This design was run with modified .lib files in place of the original ASAP7 PDK's. Gate delays, capacitances and power were changed (see the excerpt below), so these are not the results of the original ASAP7. The PDK's .lef, .gds and wire RC files are unchanged.

$ cat src/rtl/m_pkg.sv
// Shared types for the data-bus controller: FSM states, the latched request
// record and the default bus timeout.
package m_pkg;

  typedef enum logic [2:0] {
    IDLE  = 3'd0,
    REQ   = 3'd1,
    RESP  = 3'd2,
    DONE  = 3'd3,
    FLUSH = 3'd4
  } dbus_state_e;

  typedef struct packed {
    logic [31:0] addr;
    logic [3:0]  be;
    logic [31:0] wdata;
    logic        we;
  } dbus_req_t;

  localparam int unsigned DBUS_TIMEOUT_DEFAULT = 64;

endpackage

$ cat src/rtl/m_dbus_ctrl.sv
// Data-bus controller: turns level-held LSU load/store/dcache-flush requests
// into one outstanding req/gnt/rvalid transaction and a one-cycle ack.
module m_dbus_ctrl
  import m_pkg::*;
#(
  parameter int unsigned TIMEOUT_CYCLES = DBUS_TIMEOUT_DEFAULT,
  parameter int unsigned FLUSH_CYCLES   = 2
) (
  input  logic        clk,
  input  logic        rst_n,
  input  logic        lsu2dbus_ld_req,
  input  logic        lsu2dbus_st_req,
  input  logic [31:0] dbus_addr,
  input  logic [3:0]  lsu2dbus_byte_enable,
  input  logic [31:0] lsu2dbus_W_data,
  input  logic        dcache_flush,
  input  logic        lsu_flush,
  output logic [31:0] dbus_rdata,
  output logic        dbus_ack,
  output logic        dbus_err,
  output logic        mem_req,
  output logic        mem_we,
  output logic [31:0] mem_addr,
  output logic [3:0]  mem_be,
  output logic [31:0] mem_wdata,
  input  logic        mem_gnt,
  input  logic        mem_rvalid,
  input  logic [31:0] mem_rdata,
  output dbus_state_e state_dbg
);

  localparam int unsigned TW = $clog2(TIMEOUT_CYCLES + 1);
  localparam int unsigned FW = $clog2(FLUSH_CYCLES + 1);

  dbus_state_e   state_q, state_d;
  dbus_req_t     req_q, req_d;
  logic [TW-1:0] to_cnt_q, to_cnt_d;
  logic [FW-1:0] fl_cnt_q, fl_cnt_d;
  logic          squash_q, squash_d;
  logic          err_q, err_d;
  logic [31:0]   rdata_q, rdata_d;
  logic          timeout;
  logic          killed;

  always_ff @(posedge clk) begin
    if (!rst_n) begin
      state_q  <= IDLE;
      req_q    <= '0;
      to_cnt_q <= '0;
      fl_cnt_q <= '0;
      squash_q <= 1'b0;
      err_q    <= 1'b0;
      rdata_q  <= '0;
    end else begin
      state_q  <= state_d;
      req_q    <= req_d;
      to_cnt_q <= to_cnt_d;
      fl_cnt_q <= fl_cnt_d;
      squash_q <= squash_d;
      err_q    <= err_d;
      rdata_q  <= rdata_d;
    end
  end

  // The counter value is the number of REQ/RESP cycles already spent, so the
  // cycle holding TIMEOUT_CYCLES-1 is the last one before the error is taken.
  assign timeout = (to_cnt_q >= TW'(TIMEOUT_CYCLES - 1));
  assign killed  = squash_q | lsu_flush;

  always_comb begin
    state_d  = state_q;
    req_d    = req_q;
    to_cnt_d = to_cnt_q;
    fl_cnt_d = fl_cnt_q;
    squash_d = squash_q;
    err_d    = err_q;
    rdata_d  = rdata_q;
    unique case (state_q)
      IDLE: begin
        squash_d = 1'b0;
        if (lsu2dbus_st_req || lsu2dbus_ld_req) begin
          req_d.addr  = dbus_addr & 32'hFFFF_FFFC;
          req_d.be    = lsu2dbus_byte_enable;
          req_d.wdata = lsu2dbus_W_data;
          req_d.we    = lsu2dbus_st_req;
          to_cnt_d    = '0;
          err_d       = 1'b0;
          state_d     = REQ;
        end else if (dcache_flush) begin
          fl_cnt_d = FW'(FLUSH_CYCLES);
          err_d    = 1'b0;
          rdata_d  = '0;
          state_d  = FLUSH;
        end
      end
      REQ: begin
        to_cnt_d = to_cnt_q + TW'(1);
        if (mem_gnt) begin
          // Once granted the memory owes a response, so a flush only squashes.
          squash_d = lsu_flush;
          state_d  = RESP;
        end else if (lsu_flush) begin
          state_d = IDLE;
        end else if (timeout) begin
          err_d   = 1'b1;
          rdata_d = '0;
          state_d = DONE;
        end
      end
      RESP: begin
        to_cnt_d = to_cnt_q + TW'(1);
        if (lsu_flush) squash_d = 1'b1;
        if (mem_rvalid) begin
          if (killed) begin
            state_d = IDLE;
          end else begin
            rdata_d = req_q.we ? 32'h0 : mem_rdata;
            err_d   = 1'b0;
            state_d = DONE;
          end
        end else if (timeout) begin
          if (killed) begin
            state_d = IDLE;
          end else begin
            err_d   = 1'b1;
            rdata_d = '0;
            state_d = DONE;
          end
        end
      end
      DONE: begin
        state_d = IDLE;
      end
      FLUSH: begin
        if (lsu_flush) begin
          state_d = IDLE;
        end else if (fl_cnt_q <= FW'(1)) begin
          err_d   = 1'b0;
          state_d = DONE;
        end else begin
          fl_cnt_d = fl_cnt_q - FW'(1);
        end
      end
      default: state_d = IDLE;
    endcase
  end

  // Memory handshake: a request transfers in any cycle where mem_req and
  // mem_gnt are both high; mem_req and its fields stay constant until then.
  // Exactly one mem_rvalid follows each transfer, no earlier than next cycle.
  assign mem_req    = (state_q == REQ);
  assign mem_we     = req_q.we;
  assign mem_addr   = req_q.addr;
  assign mem_be     = req_q.be;
  assign mem_wdata  = req_q.wdata;

  assign dbus_ack   = (state_q == DONE) && !lsu_flush;
  assign dbus_err   = dbus_ack && err_q;
  assign dbus_rdata = rdata_q;
  assign state_dbg  = state_q;

endmodule

$ cat config.mk
export PLATFORM = asap7
export DESIGN_NAME = m_dbus_ctrl
export DESIGN_NICKNAME = d
export VERILOG_FILES = /design/src/rtl/m_pkg.sv /design/src/rtl/m_dbus_ctrl.sv
export SDC_FILE = /design/constraint.sdc
export NUM_CORES = 1
export LEC_CHECK = 0
export ABC_CLOCK_PERIOD_IN_PS = 330
export BC_NLDM_LIB_FILES = /design/modified/asap7sc7p5t_AO_RVT_FF_nldm_211120.lib /design/modified/asap7sc7p5t_INVBUF_RVT_FF_nldm_220122.lib /design/modified/asap7sc7p5t_OA_RVT_FF_nldm_211120.lib /design/modified/asap7sc7p5t_SIMPLE_RVT_FF_nldm_211120.lib /design/modified/asap7sc7p5t_SEQ_RVT_FF_nldm_220123.lib
export BUFFER_PORTS_ARGS = -buffer_cell BUFx4_ASAP7_75t_R
export CORE_AREA = 1 1 11.9 16.4
export CORNER = BC
export CTS_CLUSTER_SIZE = 40
export DETAILED_ROUTE_END_ITERATION = 6
export DIE_AREA = 0 0 12.9 17.4
export GPL_TIMING_DRIVEN = 0
export MAX_ROUTING_LAYER = M5
export PLACE_DENSITY = 0.79
export SYNTH_ARGS = -nofsm -noshare
export SYNTH_HDL_FRONTEND = slang
export SYNTH_SLANG_ARGS = --single-unit
export TNS_END_PERCENT = 20
$ cat constraint.sdc
# times in ps, capacitances in fF
create_clock -name clk -period 330 [get_ports clk]
set_input_delay 66 -clock clk [delete_from_list [all_inputs] [get_ports clk]]
set_output_delay 66 -clock clk [all_outputs]
set_load 2 [all_outputs]
$ cat asap7_excerpts/config.mk
# Excerpt of asap7/config.mk
# A value set with ?= is a default, which the design's own settings replace.
export DONT_USE_CELLS          = *x1p*_ASAP7* *xp*_ASAP7*
export DONT_USE_CELLS          += SDF* ICG*
export IO_PLACER_H             ?= M4
export IO_PLACER_V             ?= M5
export MIN_ROUTING_LAYER       ?= M2
export MIN_CLK_ROUTING_LAYER   ?= M4
export MAX_ROUTING_LAYER       ?= M7
$ cat asap7_excerpts/tech.lef
# Excerpt of asap7/lef/asap7_tech_1x_201209.lef
LAYER M2
  TYPE ROUTING ;
  DIRECTION HORIZONTAL ;
  WIDTH 0.018 ;
  PITCH 0.045 0.036 ;
END M2
LAYER M3
  TYPE ROUTING ;
  DIRECTION VERTICAL ;
  PITCH 0.036 ;
  WIDTH 0.018 ;
END M3
LAYER M4
  TYPE ROUTING ;
  DIRECTION HORIZONTAL ;
  PITCH 0.048 ;
  WIDTH 0.024 ;
END M4
LAYER M5
  TYPE ROUTING ;
  DIRECTION VERTICAL ;
  PITCH 0.048 ;
  WIDTH 0.024 ;
END M5
LAYER M6
  TYPE ROUTING ;
  DIRECTION HORIZONTAL ;
  PITCH 0.064 ;
  WIDTH 0.032 ;
END M6
LAYER M7
  TYPE ROUTING ;
  DIRECTION VERTICAL ;
  PITCH 0.064 ;
  WIDTH 0.032 ;
  TYPE ROUTING ;
  DIRECTION VERTICAL ;
END M7
# Excerpt of asap7/lef/asap7sc7p5t_28_R_1x_220121a.lef
SITE asap7sc7p5t
  CLASS CORE ;
  SIZE 0.054 BY 0.270 ;
END asap7sc7p5t
$ cat asap7_excerpts/setRC.tcl
# Excerpt of asap7/setRC.tcl
# kohm/um and fF/um, for estimates until the routed wires are extracted.
set_layer_rc -layer M2 -resistance 4.62311E-02 -capacitance 1.84542E-01
set_layer_rc -layer M3 -resistance 3.63251E-02 -capacitance 1.53955E-01
set_layer_rc -layer M4 -resistance 2.03083E-02 -capacitance 1.89434E-01
set_layer_rc -layer M5 -resistance 1.93005E-02 -capacitance 1.71593E-01
set_layer_rc -layer M6 -resistance 1.18619E-02 -capacitance 1.76146E-01
set_layer_rc -layer M7 -resistance 1.25311E-02 -capacitance 1.47030E-01
set_wire_rc -signal -resistance 3.23151E-02 -capacitance 1.73323E-01
set_wire_rc -clock -resistance 5.13971E-02 -capacitance 1.44549E-01
$ cat asap7_excerpts/modified/cells.lib
/* modified .lib: these are not the original PDK's values */
/* Excerpt of the modified library that the flow read. It holds, for a selection of cell families,
   the type with the most instances after synthesis (run 1). Some cells of the worst setup path
   after layout (run 1) are included. Delay tables are given for some arcs of that path, cut to the
   rows and columns near its slews and loads. Further tables are examples, with their first few
   index points only. Units and nominal conditions, the same in each file, are given once.
   Everything else is left out. */
/* /design/modified/asap7sc7p5t_AO_RVT_FF_nldm_211120.lib (modified) */
library (asap7sc7p5t_AO_RVT_FF_nldm_211120) {
  delay_model : table_lookup;
  capacitive_load_unit (1,ff);
  leakage_power_unit : "1pW";
  time_unit : "1ps";
  voltage_unit : "1V";
  nom_voltage : 0.77;
  lu_table_template (delay_template_7x7_x1) {
    variable_1 : input_net_transition;
    variable_2 : total_output_net_capacitance;
  }
  cell (AO21x1_ASAP7_75t_R) {
    area : 0.08748;
    leakage_power () {
      value : 160.75;
    }
    pin (Y) {
      direction : output;
      function : "(A1 * A2) + (B)";
      timing () {
        related_pin : "A1";
        timing_sense : positive_unate;
        timing_type : combinational;
        cell_rise (delay_template_7x7_x1) {
          index_1 ("5, 10, 20");
          index_2 ("0.72, 1.44, 2.88");
          values ( \
            "11.3211, 13.4096, 17.1504", \
            "12.1272, 14.2191, 17.9549", \
            "13.4618, 15.592, 19.3676" \
          );
        }
      }
    }
    pin (A1) {
      direction : input;
      capacitance : 0.899012;
    }
    pin (A2) {
      direction : input;
      capacitance : 0.919551;
    }
    pin (B) {
      direction : input;
      capacitance : 0.919971;
    }
  }
}
/* /design/modified/asap7sc7p5t_INVBUF_RVT_FF_nldm_220122.lib (modified) */
library (asap7sc7p5t_INVBUF_RVT_FF_nldm_211120) {
  lu_table_template (delay_template_7x7_x1) {
    variable_1 : input_net_transition;
    variable_2 : total_output_net_capacitance;
  }
  cell (BUFx2_ASAP7_75t_R) {
    area : 0.0729;
    leakage_power () {
      value : 106.114;
    }
    pin (Y) {
      direction : output;
      function : "A";
    }
    pin (A) {
      direction : input;
      capacitance : 0.646287;
    }
  }
  cell (BUFx4_ASAP7_75t_R) {
    area : 0.10206;
    pin (Y) {
      direction : output;
      function : "A";
      timing () {
        related_pin : "A";
        timing_sense : positive_unate;
        timing_type : combinational;
        cell_rise (delay_template_7x7_x1) {
          index_1 ("5, 10");
          index_2 ("2.88, 5.76");
          values ( \
            "13.0975, 15.0446", \
            "14.2298, 16.2236" \
          );
        }
      }
    }
    pin (A) {
      direction : input;
      capacitance : 0.651802;
    }
  }
  cell (INVx1_ASAP7_75t_R) {
    area : 0.04374;
    leakage_power () {
      value : 60.34;
    }
    pin (Y) {
      direction : output;
      function : "!A";
      timing () {
        related_pin : "A";
        timing_sense : negative_unate;
        timing_type : combinational;
        cell_rise (delay_template_7x7_x1) {
          index_1 ("5, 10");
          index_2 ("0.72, 1.44");
          values ( \
            "3.29476, 4.54755", \
            "4.23236, 5.61434" \
          );
        }
        cell_fall (delay_template_7x7_x1) {
          index_1 ("10, 20, 40");
          index_2 ("2.88, 5.76");
          values ( \
            "7.27661, 11.5037", \
            "9.1897, 13.5995", \
            "11.9644, 17.4399" \
          );
        }
      }
    }
    pin (A) {
      direction : input;
      capacitance : 0.772599;
    }
  }
}
/* /design/modified/asap7sc7p5t_OA_RVT_FF_nldm_211120.lib (modified) */
library (asap7sc7p5t_OA_RVT_FF_nldm_211120) {
  lu_table_template (delay_template_7x7_x1) {
    variable_1 : input_net_transition;
    variable_2 : total_output_net_capacitance;
  }
  power_lut_template (power_template_7x7_x1) {
    variable_1 : input_transition_time;
    variable_2 : total_output_net_capacitance;
  }
  cell (OA211x2_ASAP7_75t_R) {
    area : 0.11664;
    leakage_power () {
      value : 113.166;
    }
    pin (Y) {
      direction : output;
      function : "(A1 * B * C) + (A2 * B * C)";
      timing () {
        related_pin : "A1";
        timing_sense : positive_unate;
        timing_type : combinational;
        cell_rise (delay_template_7x7_x1) {
          index_1 ("5, 10");
          index_2 ("1.44, 2.88, 5.76");
          values ( \
            "16.4551, 18.907, 22.9565", \
            "17.6619, 20.0324, 24.1013" \
          );
        }
      }
      internal_power () {
        related_pin : "C";
        when : "(!A1 * A2 * B)";
        rise_power (power_template_7x7_x1) {
          index_1 ("5, 10");
          index_2 ("1.44, 2.88");
          values ( \
            "0.31927, 0.327616", \
            "0.316309, 0.324373" \
          );
        }
      }
    }
    pin (A1) {
      direction : input;
      capacitance : 0.714339;
    }
    pin (A2) {
      direction : input;
      capacitance : 0.752953;
    }
    pin (B) {
      direction : input;
      capacitance : 0.576862;
    }
    pin (C) {
      direction : input;
      capacitance : 0.590385;
    }
  }
}
/* /design/modified/asap7sc7p5t_SIMPLE_RVT_FF_nldm_211120.lib (modified) */
library (asap7sc7p5t_SIMPLE_RVT_FF_nldm_250407) {
  lu_table_template (delay_template_7x7) {
    variable_1 : input_net_transition;
    variable_2 : total_output_net_capacitance;
  }
  power_lut_template (power_template_7x7) {
    variable_1 : input_transition_time;
    variable_2 : total_output_net_capacitance;
  }
  cell (AND3x1_ASAP7_75t_R) {
    area : 0.08748;
    cell_leakage_power : 71.5754;
    leakage_power () {
      value : 71.5754;
    }
    pin (Y) {
      direction : output;
      function : "(A * B * C)";
      timing () {
        related_pin : "A";
        timing_sense : positive_unate;
        timing_type : combinational;
        cell_rise (delay_template_7x7) {
          index_1 ("5, 10");
          index_2 ("0.72, 1.44");
          values ( \
            "15.7137, 18.2676", \
            "16.9664, 19.5061" \
          );
        }
      }
    }
    pin (A) {
      direction : input;
      capacitance : 0.646789;
    }
    pin (B) {
      direction : input;
      capacitance : 0.606323;
    }
    pin (C) {
      direction : input;
      capacitance : 0.638963;
    }
  }
  cell (NAND2x1_ASAP7_75t_R) {
    area : 0.08748;
    cell_leakage_power : 112.455;
    leakage_power () {
      value : 112.455;
    }
    pin (Y) {
      direction : output;
      function : "(!A) + (!B)";
      timing () {
        related_pin : "A";
        timing_sense : negative_unate;
        timing_type : combinational;
        cell_rise (delay_template_7x7) {
          index_1 ("5, 10, 20");
          index_2 ("0.72, 1.44");
          values ( \
            "4.96316, 6.24461", \
            "6.01215, 7.30125", \
            "7.86835, 9.40218" \
          );
        }
      }
    }
    pin (A) {
      direction : input;
      capacitance : 1.11135;
    }
    pin (B) {
      direction : input;
      capacitance : 1.11297;
    }
  }
  cell (NOR2x1_ASAP7_75t_R) {
    area : 0.08748;
    cell_leakage_power : 48.6253;
    leakage_power () {
      value : 48.6253;
    }
    pin (Y) {
      direction : output;
      function : "(!A * !B)";
      timing () {
        related_pin : "A";
        timing_sense : negative_unate;
        timing_type : combinational;
        cell_rise (delay_template_7x7) {
          index_1 ("5, 10");
          index_2 ("0.72, 1.44");
          values ( \
            "6.10934, 7.81028", \
            "7.20671, 8.96194" \
          );
        }
      }
    }
    pin (A) {
      direction : input;
      capacitance : 1.51432;
    }
    pin (B) {
      direction : input;
      capacitance : 1.53482;
    }
  }
  cell (OR2x2_ASAP7_75t_R) {
    area : 0.08748;
    pin (Y) {
      direction : output;
      function : "(A) + (B)";
      timing () {
        related_pin : "B";
        timing_sense : positive_unate;
        timing_type : combinational;
        cell_fall (delay_template_7x7) {
          index_1 ("5, 10, 20, 40");
          index_2 ("1.44, 2.88");
          values ( \
            "13.629, 15.6847", \
            "14.8812, 16.9405", \
            "17.4257, 19.4736", \
            "21.2989, 23.4214" \
          );
        }
      }
    }
    pin (A) {
      direction : input;
      capacitance : 0.665978;
    }
    pin (B) {
      direction : input;
      capacitance : 0.663569;
    }
  }
  cell (OR3x1_ASAP7_75t_R) {
    area : 0.08748;
    cell_leakage_power : 90.2803;
    leakage_power () {
      value : 90.2803;
    }
    pin (Y) {
      direction : output;
      function : "(A) + (B) + (C)";
      internal_power () {
        related_pin : "C";
        rise_power (power_template_7x7) {
          index_1 ("5, 10");
          index_2 ("0.72, 1.44, 2.88");
          values ( \
            "0.579386, 0.598347, 0.613909", \
            "0.564963, 0.58004, 0.597897" \
          );
        }
      }
    }
    pin (A) {
      direction : input;
      capacitance : 0.758286;
    }
    pin (B) {
      direction : input;
      capacitance : 0.711297;
    }
    pin (C) {
      direction : input;
      capacitance : 0.749671;
    }
  }
  cell (OR4x1_ASAP7_75t_R) {
    area : 0.10206;
    pin (Y) {
      direction : output;
      function : "(A) + (B) + (C) + (D)";
      timing () {
        related_pin : "A";
        timing_sense : positive_unate;
        timing_type : combinational;
        cell_fall (delay_template_7x7) {
          index_1 ("5, 10, 20");
          index_2 ("1.44, 2.88, 5.76");
          values ( \
            "20.6427, 24.5986, 31.2511", \
            "21.5274, 25.4743, 32.1265", \
            "23.7876, 27.7305, 34.3881" \
          );
        }
      }
    }
    pin (A) {
      direction : input;
      capacitance : 0.762039;
    }
    pin (B) {
      direction : input;
      capacitance : 0.711828;
    }
    pin (C) {
      direction : input;
      capacitance : 0.710307;
    }
    pin (D) {
      direction : input;
      capacitance : 0.731314;
    }
  }
  cell (TIELOx1_ASAP7_75t_R) {
    area : 0.04374;
    cell_leakage_power : 2.28185;
    leakage_power () {
      value : 2.28185;
    }
    pin (L) {
      direction : output;
      function : "0";
    }
  }
  cell (XOR2x2_ASAP7_75t_R) {
    area : 0.16038;
    cell_leakage_power : 287.05;
    leakage_power () {
      value : 287.05;
    }
    pin (Y) {
      direction : output;
      function : "(A * !B) + (!A * B)";
      timing () {
        related_pin : "A";
        timing_sense : non_unate;
        timing_type : combinational;
        cell_rise (delay_template_7x7) {
          index_1 ("5, 10, 20");
          index_2 ("1.44, 2.88");
          values ( \
            "16.899, 18.7903", \
            "17.9725, 19.8668", \
            "19.8394, 21.7353" \
          );
        }
      }
    }
    pin (A) {
      direction : input;
      capacitance : 1.33441;
    }
    pin (B) {
      direction : input;
      capacitance : 1.44953;
    }
  }
}
/* /design/modified/asap7sc7p5t_SEQ_RVT_FF_nldm_220123.lib (modified) */
library (asap7sc7p5t_SEQ_RVT_FF_nldm_220123) {
  lu_table_template (delay_template_7x7) {
    variable_1 : input_net_transition;
    variable_2 : total_output_net_capacitance;
  }
  power_lut_template (passive_power_template_7x1) {
    variable_1 : input_transition_time;
  }
  cell (DFFHQNx1_ASAP7_75t_R) {
    area : 0.2916;
    leakage_power () {
      value : 305.917;
    }
    pin (QN) {
      direction : output;
      function : "IQN";
      timing () {
        related_pin : "CLK";
        timing_sense : non_unate;
        timing_type : rising_edge;
        cell_rise (delay_template_7x7) {
          index_1 ("5, 10");
          index_2 ("2.88, 5.76");
          values ( \
            "33.1757, 40.2866", \
            "34.3763, 41.5033" \
          );
        }
      }
    }
    pin (CLK) {
      direction : input;
      capacitance : 0.642072;
      internal_power () {
        when : "(!D * !QN)";
        fall_power (passive_power_template_7x1) {
          index_1 ("5, 10, 20");
          values ( \
            "0.861327, 0.854374, 0.848186" \
          );
        }
      }
    }
    pin (D) {
      direction : input;
      capacitance : 0.76426;
    }
    ff (IQN,IQNN) {
      clocked_on : "CLK";
      next_state : "!D";
    }
  }
}
(results with the modified .lib)
== Yosys cells after proc, flatten, opt, wreduce, memory -nomap -nowiden ==
Cells that the tools add are included.

* Output and inout port bits: 107
* Latch bits: 0
* Register bits: 113
* Word-level logic and storage cells: 96
* ROM bits: 0
* Memories: 0
* Bits in writable memories: 0

* Reduce and logical (&&, ||, !) cells: 17
* $mul: 0
* Add/sub/neg operators: 2
* Div/mod/pow operators: 0
* Equal/unequal tests: 20
* Bitwise operators: 1
* Multiplexer cells: 44
* Order comparisons: 2
* Shift-type cells: 0

{| class="wikitable"
|+ Operators by type and width
! operator !! number
|-
| $mux 32 || 10
|-
| $pmux 32 s3 || 1
|-
| $mux 3 || 9
|-
| $ne 2x2->1 const B || 10
|-
| $pmux 7 s2 || 1
|-
| $mux 1 || 13
|-
| $pmux 3 s4 || 1
|-
| $mux 2 || 5
|-
| $ne 3x3->1 const B || 3
|-
| $reduce_and 9->1 || 1
|-
| $reduce_and 8->1 || 1
|-
| $add 7x1->7 const B || 1
|-
| $ge 7x6->1 const B || 1
|-
| $mux 7 || 1
|-
| $eq 3x2->1 const B || 2
|-
| $reduce_and 5->1 || 1
|-
| $ne 2x1->1 const B || 2
|-
| $ne 4x2->1 const B || 1
|-
| $pmux 1 s4 || 1
|-
| $pmux 2 s2 || 1
|-
| $reduce_and 2->1 || 2
|-
| $reduce_and 4->1 || 1
|-
| $reduce_bool 2->1 || 2
|-
| $reduce_bool 4->1 || 1
|-
| 13 further kinds || 14
|}

== Depth between registers and ports, before layout ==
Gate-level depths: netlist (run 1).

* Depth after elaboration: 5
* Depth in mapped cells: 9
* Gate-level depth less buffers: 6

== Worst setup path after synthesis (run 1) ==
No wires, ideal clock.

* Kind: input to register
* Start point: input mem_gnt
* End point: register rdata_q[12] (netlist: dbus_rdata[12])
* Library setup time: 11.6 ps
* Setup slack: 140.0 ps
* Stages: 7
* Data required time: 318.4 ps
* Arrival time: 178.4 ps
* Buffers on the path: 1
* Path through: OR2x2 OA21x2 OR3x1 AOI21x1 BUFx6f AND3x1 OR2x2

* Longest elaborated chain between the ends: 2

{| class="wikitable"
|+ Ends and longest elaborated chain
! what !! RTL line !! text
|-
| from (decl) || m_dbus_ctrl.sv:26 || <nowiki>input logic mem_gnt,</nowiki>
|-
| $ne 2x2->1 (no source line) || - ||
|-
| $reduce_and 8->1 (no source line) || - ||
|-
| to (signal assigned) || m_dbus_ctrl.sv:61 || <nowiki>rdata_q <= rdata_d;</nowiki>
|-
| to (decl) || m_dbus_ctrl.sv:41 || <nowiki>logic [31:0] rdata_q, rdata_d;</nowiki>
|}

Every way passes these cells.
A chain may end at the register's enable or synchronous reset.

== Worst setup path after layout (run 1) ==
* Start point: register state_q[2] (netlist: state_dbg[2])
* End point: output dbus_err

* Longest elaborated chain between the ends: 3

{| class="wikitable"
|+ Ends and longest elaborated chain
! what !! RTL line !! text
|-
| from (decl) || m_dbus_ctrl.sv:35 || <nowiki>dbus_state_e state_q, state_d;</nowiki>
|-
| from (signal assigned) || m_dbus_ctrl.sv:55 || <nowiki>state_q <= state_d;</nowiki>
|-
| $eq 3x2->1 || m_dbus_ctrl.sv:157 || <nowiki>assign dbus_ack = (state_q == DONE) && !lsu_flush;</nowiki>
|-
| $logic_and 1x1->1 || m_dbus_ctrl.sv:157 ||
|-
| $logic_and 1x1->1 || m_dbus_ctrl.sv:158 || <nowiki>assign dbus_err = dbus_ack && err_q;</nowiki>
|-
| to (decl) || m_dbus_ctrl.sv:20 || <nowiki>output logic dbus_err,</nowiki>
|}

Every way passes these cells.

== Cells and area after synthesis (run 1), for the excerpt's cell types ==
{| class="wikitable"
|+ Instances and area
! cell type !! number !! area of all instances (µm²)
|-
| DFFHQNx1 || 113 || 32.951
|-
| INVx1 || 112 || 4.899
|-
| OR3x1 || 75 || 6.561
|-
| AND3x1 || 71 || 6.211
|-
| OA211x2 || 70 || 8.165
|-
| OR2x2 || 37 || 3.237
|-
| BUFx2 || 36 || 2.624
|-
| AO21x1 || 6 || 0.525
|-
| NAND2x1 || 6 || 0.525
|-
| XOR2x2 || 4 || 0.642
|-
| NOR2x1 || 4 || 0.350
|-
| OR4x1 || 3 || 0.306
|-
| TIELOx1 || 1 || 0.044
|-
| types not in the excerpt (17) || 49 || 5.672
|-
| all cells || 587 || 72.710
|}

== Worst setup path after layout (run 1), arc by arc ==
With extracted wires. A load is pins plus wire; the timer also models wire resistance, so a delay can differ from the table's value at that load.

* Kind: register to output
* Clock arrival at the launching flip-flop: 45.1 ps

{| class="wikitable"
|+ Arc by arc
! cell type !! timing arc !! edge in and out !! wire delay to the input (ps) !! input transition (ps) !! fanout !! load capacitance (fF) !! cell delay (ps)
|-
| DFFHQNx1 || CLK->QN || rise->rise || 0.0 || 8.7 || 3 || 3.44 || 35.4
|-
| INVx1 || A->Y || rise->fall || 0.1 || 23.0 || 4 || 3.76 || 10.9
|-
| OR4x1 || A->Y || fall->fall || 0.2 || 15.3 || 2 || 1.65 || 23.3
|-
| OR2x2 || B->Y || fall->fall || 0.1 || 12.5 || 1 || 0.79 || 14.6
|-
| INVx1 || A->Y || fall->rise || 0.0 || 5.4 || 1 || 0.72 || 3.3
|-
| BUFx4 || A->Y || rise->rise || 0.1 || 4.1 || 1 || 2.86 || 12.7
|}

* Arrival time: 146.4 ps
* Data required time: 264.0 ps
* Setup slack: 117.6 ps

(results with the modified .lib)
==> results.json, run 1 <==
{
  "yosysWarnings": 1,
  "synth_top_cell_by_area": "DFFHQNx1",
  "synth.avg_cell_area_sq_um": 0.124,
  "clock.fmax_mhz": 4710,
  "grt_use_m4_pct": 2.87,
  "diodes": 0,
  "use_m2_pct": 18.7,
  "dieWidth_microns": 12.9,
  "ctsHoldBuffers": 0,
  "post-cts-setup-buffers": 0,
  "grt_max_degree": 17,
  "powerDensity_nw_per_um2": 35200,
  "insertion_delay_ps": 46,
  "clock_skew_ps": 3.83,
  "vias": 6068,
  "hp-class": "flop to flop",
  "finalPower_uw": 3640,
  "cts-root-buf": "BUFx4",
  "worstSetupPathType": "flop to output port",
  "setup_tns_ps": 0,
  "overflow": 0,
  "drcViolationCount": 0,
  "port-buffer-count": 210,
  "ys_ff_latch": 113,
  "worst_slew_pin_slew_ps": 41.2,
  "async_reset_ff_share_pct": 0,
  "area_growth_pct": 42.6,
  "grt_pass1_vias": 6084,
  "drt-m2-wl_microns": 591,
  "crit_chain": "INVx1, OR4x1, OR2x2, INVx1, BUFx4",
  "swShare_pct": 31.7,
  "antenna_left": 0,
  "hold_violations": 0,
  "grt.m3_usage_pct": 21.8,
  "synth_area_leaders": "DFFHQNx1, OA211x2, OR3x1, AND3x1, INVx1",
  "grt_pass1_wl_microns": 2920,
  "clock-sinks": 113,
  "yosysMostFrequentCell": "DFFHQNx1",
  "max_cap_violations": 0,
  "outcome": "complete, no violations",
  "nNetsFinal": 925,
  "clock_path_buffers": 2,
  "die_y_microns": 17.4,
  "critical_path_required_ps": 264,
  "vias_per_cell": 6.44,
  "synthFlopType": "DFFHQNx1",
  "whs_ps": 36.8,
  "dieArea_sq_um": 224,
  "cts.clk_slew.worst_paths_ps": 9,
  "rsz0062_at_grt": "no",
  "busiest_layer": "M3",
  "syn_area_sq_um": 72.7,
  "wl_per_cell_microns": 1.96,
  "cp_slowest_cell": "DFFHQNx1",
  "place_congestion": 0.586,
  "cp-end-kind": "output port",
  "dp_hpwl_microns": 1480,
  "ir_drop_uv": 15700,
  "cts_tree": "built",
  "ys_types": 30,
  "grt.total_usage_pct": 13.1,
  "numCtsBuffers": 17,
  "p_leak_uw": 0.101,
  "power_frac_seq_pct": 28.7,
  "max_stage_delay_ps": 35,
  "m3WireLength_microns": 953,
  "path_max_fanout": 4,
  "crit_arrival_ps": 146,
  "ctsHtreeMaxLevel": 4,
  "yosys-top-cells-count": "DFFHQNx1, INVx1, OR3x1, AND3x1, OA211x2",
  "start_kind": "flop",
  "fin_crit_ps": 212,
  "synth.top_cell.area_share_pct": 45.3,
  "core_sq_um": 164,
  "power_switching_uw": 1160,
  "crit_path_frequent_cell": "INVx1",
  "num_io_pins": 215,
  "wl_m4_microns": 136,
  "drv_slew": 0,
  "period_share_pct": 64.4,
  "drt_first_pass_iters": 4,
  "relSlewSlack_pct": 87.1,
  "power_frac_clock_pct": 20.3,
  "yosysSeqAreaShare_pct": 45.3,
  "postCtsResizedCells": 0,
  "setup_viol": 0,
  "fillers": 843,
  "fp-row-count": 56,
  "drt-total-wl_microns": 1850,
  "combPwrFrac_pct": 51.0,
  "start_util_pct": 44.3,
  "syn-instance-count": 587,
  "drt_iter0_drc": 114,
  "final_layout_size_suffix_gt1_share_pct": 50.7,
  "internal_power_uw": 2490
}
==> power groups by stage <==
stage	combinational, uW	clock, uW	sequential, uW
after floorplan	1350	0	1060
after global placement	1840	0	1060
after global routing	1920	762	1050
final	1860	740	1050
after detailed placement	1860	0	1060
after CTS	1860	744	1050
==> stage by stage <==
step | instance area, sq um | util, % | cells | setup WS [ps]
floorplan | 72.8 | - | 588 | 140
global placement | 97.5 | 59.4 | 910 | 115
detailed placement | 97.5 | 59.4 | 910 | 115
CTS | 104 | 63.2 | 942 | 116
global route | 104 | 63.2 | 942 | 113
finish | 104 | 63.2 | 942 | 118
==> cell type report <==
type / instances / area, sq um / area share, %
Buffer: 49 / 4.29 / 4.14
Clock buffer: 20 / 3.92 / 3.78
Sequential cell: 113 / 33.0 / 31.8
Clock inverter: 12 / 2.27 / 2.19
Inverter: 114 / 5.03 / 4.85
Tap cell: 112 / 3.27 / 3.15
Multi-Input combinational cell: 310 / 30.4 / 29.3
Tie cell: 2 / 0.0875 / 0.0844
Timing Repair Buffer: 210 / 21.4 / 20.7
==> registers in the layout (all words and copies together) (netlist names) <==
| signal | cells |
|---|---|
| squash_q | 1 |
| fl_cnt_q | 2 |
| to_cnt_q | 7 |
| err_q | 1 |
| mem_be | 4 |
| dbus_rdata | 32 |
| mem_we | 1 |
| mem_addr | 30 |
| mem_wdata | 32 |
| state_dbg | 3 |
==> kinds of logic (layout without fill, tap and decap cells) <==
kind of cell / Yosys count / count (layout) / share of synthesized area [%]
AND/OR/NAND/NOR: 215 / 215 / 26.6
buffers and inverters: 163 / 405 / 12.8
flip-flops: 113 / 113 / 45.3
AO/OA/AOI/OAI: 91 / 91 / 14.3
XOR/XNOR: 4 / 4 / 0.882
other: 1 / 2 / 0.0602
==> worst max-delay path: cells and delay by family, from the launching register on <==
| family | cells | cell delay, ps |
|---|---|---|
| flops | 1 | 35 |
| buf+inv | 3 | 27 |
| simple gates | 2 | 38 |
==> path summary, 6_finish.rpt <==
kind | from | depth (start not counted) | slack (ps) | end
hold reg to reg | err_q | 2 | 37 | err_q
hold / removal | err_q | 2 | 37 | err_q
setup / recovery | state_dbg[2] | 5 | 118 | dbus_err
setup reg to reg | to_cnt_q[4] | 7 | 140 | dbus_rdata[31]
==> metal layers <==
layer | part of all wire [%] | vias up
M3 | 52 | 369
M4 | 7.4 | 162
M7 | 0 | -
M6 | 0 | 0
M5 | 9.1 | 0
M2 | 32 | 3131
M1 | - | 2406
==> placed cells by master (no fill, tap or decap) <==
cell type and count:
INVx2 1, OR2x2 37, OA21x2 4, NAND3x1 1
AO21x1 6, AO21x2 1, BUFx10 16, TIELOx1 2
NAND2x1 6, BUFx6f 9, OA211x2 70, NOR2x1 4
AND3x1 71, AND4x1 4, BUFx3 4, INVx4 5
OR3x2 2, BUFx2 36, DFFHQNx1 113, BUFx4 211
XOR2x2 4, OAI21x1 3, OR3x1 75, AO32x1 3
INVx1 112, AO221x1 1, AND5x1 2, AOI21x1 3
INVx5 1, CKINVDCx5p33 3, AND3x4 2, OR4x1 3
BUFx4f 2, AND2x4 1, AND2x2 7, BUFx16f 1
CKINVDCx6p67 2, INVx3 2
Note: power is estimated with default switching activity, not from simulation.
==> run 2, diff against run 1 <==
Settings changed: ABC_CLOCK_PERIOD_IN_PS 330 to 190, PLACE_DENSITY 0.79 to 0.82.
Clock period 330 ps to 190 ps, I/O delays scaled along.
(results with the modified .lib)
==> run 2 against run 1 <==
  * Critical path depth rose by 3
  * Clock power rose by 78%
  * Non-clock buffer count rose by 1
  * Power rose by 75%
  * Sequential power rose by 72%
  * Final area rose by 0.30%
  * Clock-buffer cell count fell by 2
  * Clock skew rose by 1.0 ps
  * Die area did not move
  * Register-to-register slack got worse by 140 ps
  * Global-route usage fell by 0.27 points
  * Largest cell class unchanged
==> results.json, run 2 (synthesis gave the netlist of run 1 again) <==
{
  "outcome": "complete, no violations",
  "drt_iter0_drc": 105,
  "core_sq_um": 164,
  "grt_use_m4_pct": 3.03,
  "cp-end-kind": "flop",
  "drcViolationCount": 0,
  "fin_area_sq_um": 104,
  "fp-row-count": 56,
  "ctsHoldBuffers": 0,
  "final_layout_size_suffix_gt1_share_pct": 50.9,
  "placedCellCount": 910,
  "use_m2_pct": 19.5,
  "m3WireLength_microns": 857,
  "fin_crit_ps": 187,
  "numCtsBuffers": 17,
  "start_util_pct": 44.3,
  "grt_pass1_wl_microns": 2820,
  "final_cells": 943,
  "relSlewSlack_pct": 87.4,
  "busiest_layer": "M3",
  "overflow": 0,
  "drv_slew": 0,
  "hp-class": "input port to flop",
  "grt.total_usage_pct": 12.8,
  "start_kind": "flop",
  "drt-total-wl_microns": 1820,
  "powerDensity_nw_per_um2": 61500,
  "dpl-instance-area_sq_um": 97.5,
  "p_leak_uw": 0.102,
  "period_share_pct": 98.2,
  "crit_chain": "BUFx6f, AND2x4, OA211x2, OR3x2, AO21x2, BUFx6f, AND3x1, OR2x2",
  "path_max_fanout": 10,
  "fin_ws_ps": 3.37,
  "mostFrequentLayoutCell": "BUFx4",
  "setup_viol": 0,
  "power_frac_clock_pct": 20.6,
  "finalPower_uw": 6390,
  "drt-m2-wl_microns": 623,
  "antenna_left": 0,
  "dieWidth_microns": 12.9,
  "crit_path_frequent_cell": "BUFx6f",
  "place_congestion": 0.586,
  "dieArea_sq_um": 224,
  "max_stage_delay_ps": 37,
  "grt_max_degree": 17,
  "swShare_pct": 32.0,
  "cts_tree": "built",
  "num_io_pins": 215,
  "clock_skew_ps": 4.84,
  "die_y_microns": 17.4,
  "grt.m3_usage_pct": 19.6,
  "clock_path_buffers": 2,
  "insertion_delay_ps": 47,
  "combPwrFrac_pct": 51.0,
  "crit_arrival_ps": 229,
  "area_growth_pct": 43.0,
  "cts-root-buf": "BUFx4",
  "vias": 5967,
  "max_cap_violations": 0,
  "internal_power_uw": 4340,
  "drt_first_pass_iters": 3,
  "wl_per_cell_microns": 1.92,
  "cts.clk_slew.worst_paths_ps": 11,
  "ctsHtreeMaxLevel": 4,
  "final_cell_mix": "BUFx4, DFFHQNx1, INVx1",
  "grt_pass1_vias": 5786,
  "fin_util_pct": 63.3,
  "port-buffer-count": 210,
  "critical_path_required_ps": 233,
  "diodes": 0,
  "clock-sinks": 113,
  "clock.fmax_mhz": 5360,
  "ir_drop_uv": 24000,
  "nNetsFinal": 926,
  "worst_slew_pin_slew_ps": 40.4,
  "hold_violations": 0,
  "power_switching_uw": 2050,
  "cp_slowest_cell": "DFFHQNx1",
  "dp_hpwl_microns": 1390,
  "vias_per_cell": 6.33,
  "place_ws_ps": 0.353,
  "wl_m4_microns": 147,
  "power_frac_seq_pct": 28.3,
  "worstSetupPathType": "flop to flop"
}
run 2: cell types whose count changed in the layout (fill, tap and decap cells not counted), sizes merged:
cell and change:
BUF -1, INV +2
run 2: cell type report:
| class | instances | area (sq um) |
|---|---|---|
| flip-flops and latches | 113 | 33.0 |
| inverters | 114 | 5.04 |
| repair buffers | 211 | 21.6 |
| fillers | 878 | 60.2 |
| multi-input cells | 310 | 30.4 |
| plain buffers | 49 | 4.34 |
| clock inverters | 14 | 2.60 |
| well taps | 112 | 3.27 |
| clock buffers | 18 | 3.69 |
| tie cells | 2 | 0.0875 |
run 2: layer usage:
layer	share of wire, %	vias to the layer above
M4	8.1	172
M5	10	0
M1	-	2408
M2	34	3009
M7	0	-
M6	0	0
M3	47	378
run 2: worst paths after layout:
| check | startpoint | to | slack [ps] | cells past startpoint |
|---|---|---|---|---|
| hold reg to reg | err_q | err_q | 37 | 2 |
| setup / recovery | state_dbg[2] | dbus_rdata[5] | 3 | 8 |
| hold / removal | mem_rdata[27] | dbus_rdata[27] | 13 | 3 |
| setup reg to reg | state_dbg[2] | dbus_rdata[5] | 3 | 8 |
run 2: through the flow:
stage | TNS [ps] | hold slack (ps)
4_1_cts | 0 | 15.1
5_1_grt | -0.0376 | 11.0
6_report | 0 | 12.8
3_5_place_dp | 0 | 36.2
2_1_floorplan | 0 | 34.6
3_3_place_gp | 0 | 35.6
run 2: worst max-delay path: cells and delay by family, from the launching register on:
family,cells,cell delay [ps]
AOI/OAI and AO/OA,2,46
buffers and inverters,2,28
DFF,1,37
and+or+nand+nor,4,67
run 2: what timing repair did:
item	4_1_cts	5_1_grt
gates resized for setup	0	5
setup buffers	0	1
setup endpoints to repair	0	56
endpoints found under the hold margin	0	0
run 2: power by group through the flow:
stage,Combinational (uW),Clock [uW],Sequential (uW)
5_1_grt,3370,1350,1820
4_1_cts,3240,1330,1810
2_1_floorplan,2340,0,1840
6_report,3260,1320,1810
3_5_place_dp,3220,0,1850
3_3_place_gp,3210,0,1840
==> run 3, diff against run 2 <==
Settings changed: CELL_PAD_IN_SITES_DETAIL_PLACEMENT set to 0, CELL_PAD_IN_SITES_GLOBAL_PLACEMENT set to 1, CORE_AREA 1 1 11.9 16.4 to 1 1 13.5 18.7, DIE_AREA 0 0 12.9 17.4 to 0 0 14.5 19.7, PLACE_DENSITY 0.82 to 0.8.
(results with the modified .lib)
==> run 3 against run 2 <==
  * Critical path depth increased by 1
  * Non-clock buffer count increased by 4
  * Via count decreased by 0.42%
  * Worst hold slack improved by 1.0 ps
  * Largest cell class unchanged
==> results.json, run 3 (synthesis gave the netlist of run 1 again) <==
{
  "outcome": "complete, no violations",
  "core_sq_um": 219,
  "place_ws_ps": -0.973,
  "drv_slew": 0,
  "dieArea_sq_um": 286,
  "insertion_delay_ps": 50,
  "num_io_pins": 215,
  "max_cap_violations": 0,
  "diodes": 0,
  "clock_skew_ps": 7.00,
  "hp-class": "input port to flop",
  "worstSetupPathType": "flop to flop",
  "vias": 5942,
  "fp-row-count": 65,
  "final_layout_size_suffix_gt1_share_pct": 51.5,
  "rsz0062_at_grt": "no",
  "ctsHtreeMaxLevel": 4,
  "relSlewSlack_pct": 86.8,
  "vias_per_cell": 6.16,
  "ctsHoldBuffers": 0,
  "ir_drop_uv": 14900,
  "max_stage_delay_ps": 38,
  "grt_max_degree": 17,
  "die_y_microns": 19.7,
  "drt_iter0_drc": 111,
  "layout.area.seq_sq_um": 33.0,
  "cp_slowest_cell": "DFFHQNx2",
  "clock_path_buffers": 2,
  "mostFrequentLayoutCell": "BUFx4",
  "drt-total-wl_microns": 1910,
  "grt_pass1_wl_microns": 2940,
  "clock.fmax_mhz": 5330,
  "fin_crit_ps": 188,
  "grt.total_usage_pct": 10.7,
  "area_growth_pct": 43.4,
  "placedCellCount": 928,
  "overflow": 0,
  "fin_util_pct": 47.6,
  "numCtsBuffers": 17,
  "wl_m4_microns": 140,
  "grt_pass1_vias": 5793,
  "cts_tree": "built",
  "dieWidth_microns": 14.5,
  "drt-m2-wl_microns": 667,
  "port-buffer-count": 210,
  "fillers": 1185,
  "m3WireLength_microns": 895,
  "setup_tns_ps": 0,
  "drcViolationCount": 0,
  "p_leak_uw": 0.102,
  "hold_violations": 0,
  "multiInputGateArea_sq_um": 30.5,
  "crit_arrival_ps": 224,
  "worst_slew_pin_slew_ps": 42.3,
  "start_kind": "flop",
  "period_share_pct": 98.7,
  "wl_per_cell_microns": 1.98,
  "final_cells": 965,
  "final_cell_mix": "BUFx4, INVx1, DFFHQNx1",
  "clock-sinks": 113,
  "dp_hpwl_microns": 1470,
  "drt_first_pass_iters": 4,
  "crit_chain": "BUFx6f, AND2x4, OA211x2, OR3x2, AOI21x1, BUFx6f, BUFx6f, AND3x1, OR2x2",
  "fin_ws_ps": 2.47,
  "cts-root-buf": "BUFx4",
  "setup_viol": 0,
  "crit_path_frequent_cell": "BUFx6f",
  "nNetsFinal": 930,
  "antenna_left": 0,
  "place_congestion": 0.581,
  "cts.clk_slew.worst_paths_ps": 9,
  "path_max_fanout": 10,
  "start_util_pct": 33.2,
  "critical_path_required_ps": 226,
  "cp-end-kind": "flop",
  "powerDensity_nw_per_um2": 60900
}
==> run 3: what timing repair did <==
action                     4_1_cts  5_1_grt
setup endpoints to repair        1       71
resized for setup                1        6
pin swaps                        1        6
setup buffers                    0        5
==> run 3: stage by stage <==
step	cell area, sq um	hold slack (ps)	power (uW)
floorplan	72.8	34.6	4180
global placement	98.0	35.9	5080
detailed placement	98.0	35.7	5080
CTS	104	14.4	6340
global route	104	12.0	6520
finish	104	13.9	6340
==> run 3: final cells by class <==
type	count	area share [%]
tie	2	0.0839
clock inverter	14	1.87
timing repair buffer	215	21.0
buffer	49	4.14
inverter	114	4.84
clock buffer	18	3.54
multi-input combinational	310	29.2
tap	130	3.64
sequential	113	31.6
==> run 3: worst max-delay path: cells and delay by family (launching register included) <==
family          cells  cell delay [ps]
compound gates      2               31
buf+inv             3               35
flops               1               38
simple gates        4               66
==> run 3: layer usage <==
metal | global-route usage (%) | part of all wire (%) | up-vias
M1 | - | - | 2416
M2 | 15.9 | 35 | 2988
M3 | 15.9 | 47 | 368
M4 | 3.14 | 7.3 | 170
M5 | 5.63 | 11 | 0
M6 | - | 0 | 0
M7 | - | 0 | -
==> run 3: worst paths after layout <==
check                  end          from  slack, ps  depth (start not counted)
min          dbus_rdata[3]  mem_rdata[3]         14                          3
min reg2reg          err_q         err_q         37                          2
max          dbus_rdata[6]  state_dbg[2]          2                          9
max reg2reg  dbus_rdata[6]  state_dbg[2]          2                          9
==> run 3: report_power, final <==
part / total, uW / leakage (uW) / switching [uW] / internal, uW
Clock: 1270 / 0.00622 / 532 / 733
Combinational: 3270 / 0.0588 / 1380 / 1880
Sequential: 1810 / 0.0373 / 101 / 1710
Total: 6340 / 0.102 / 2020 / 4330
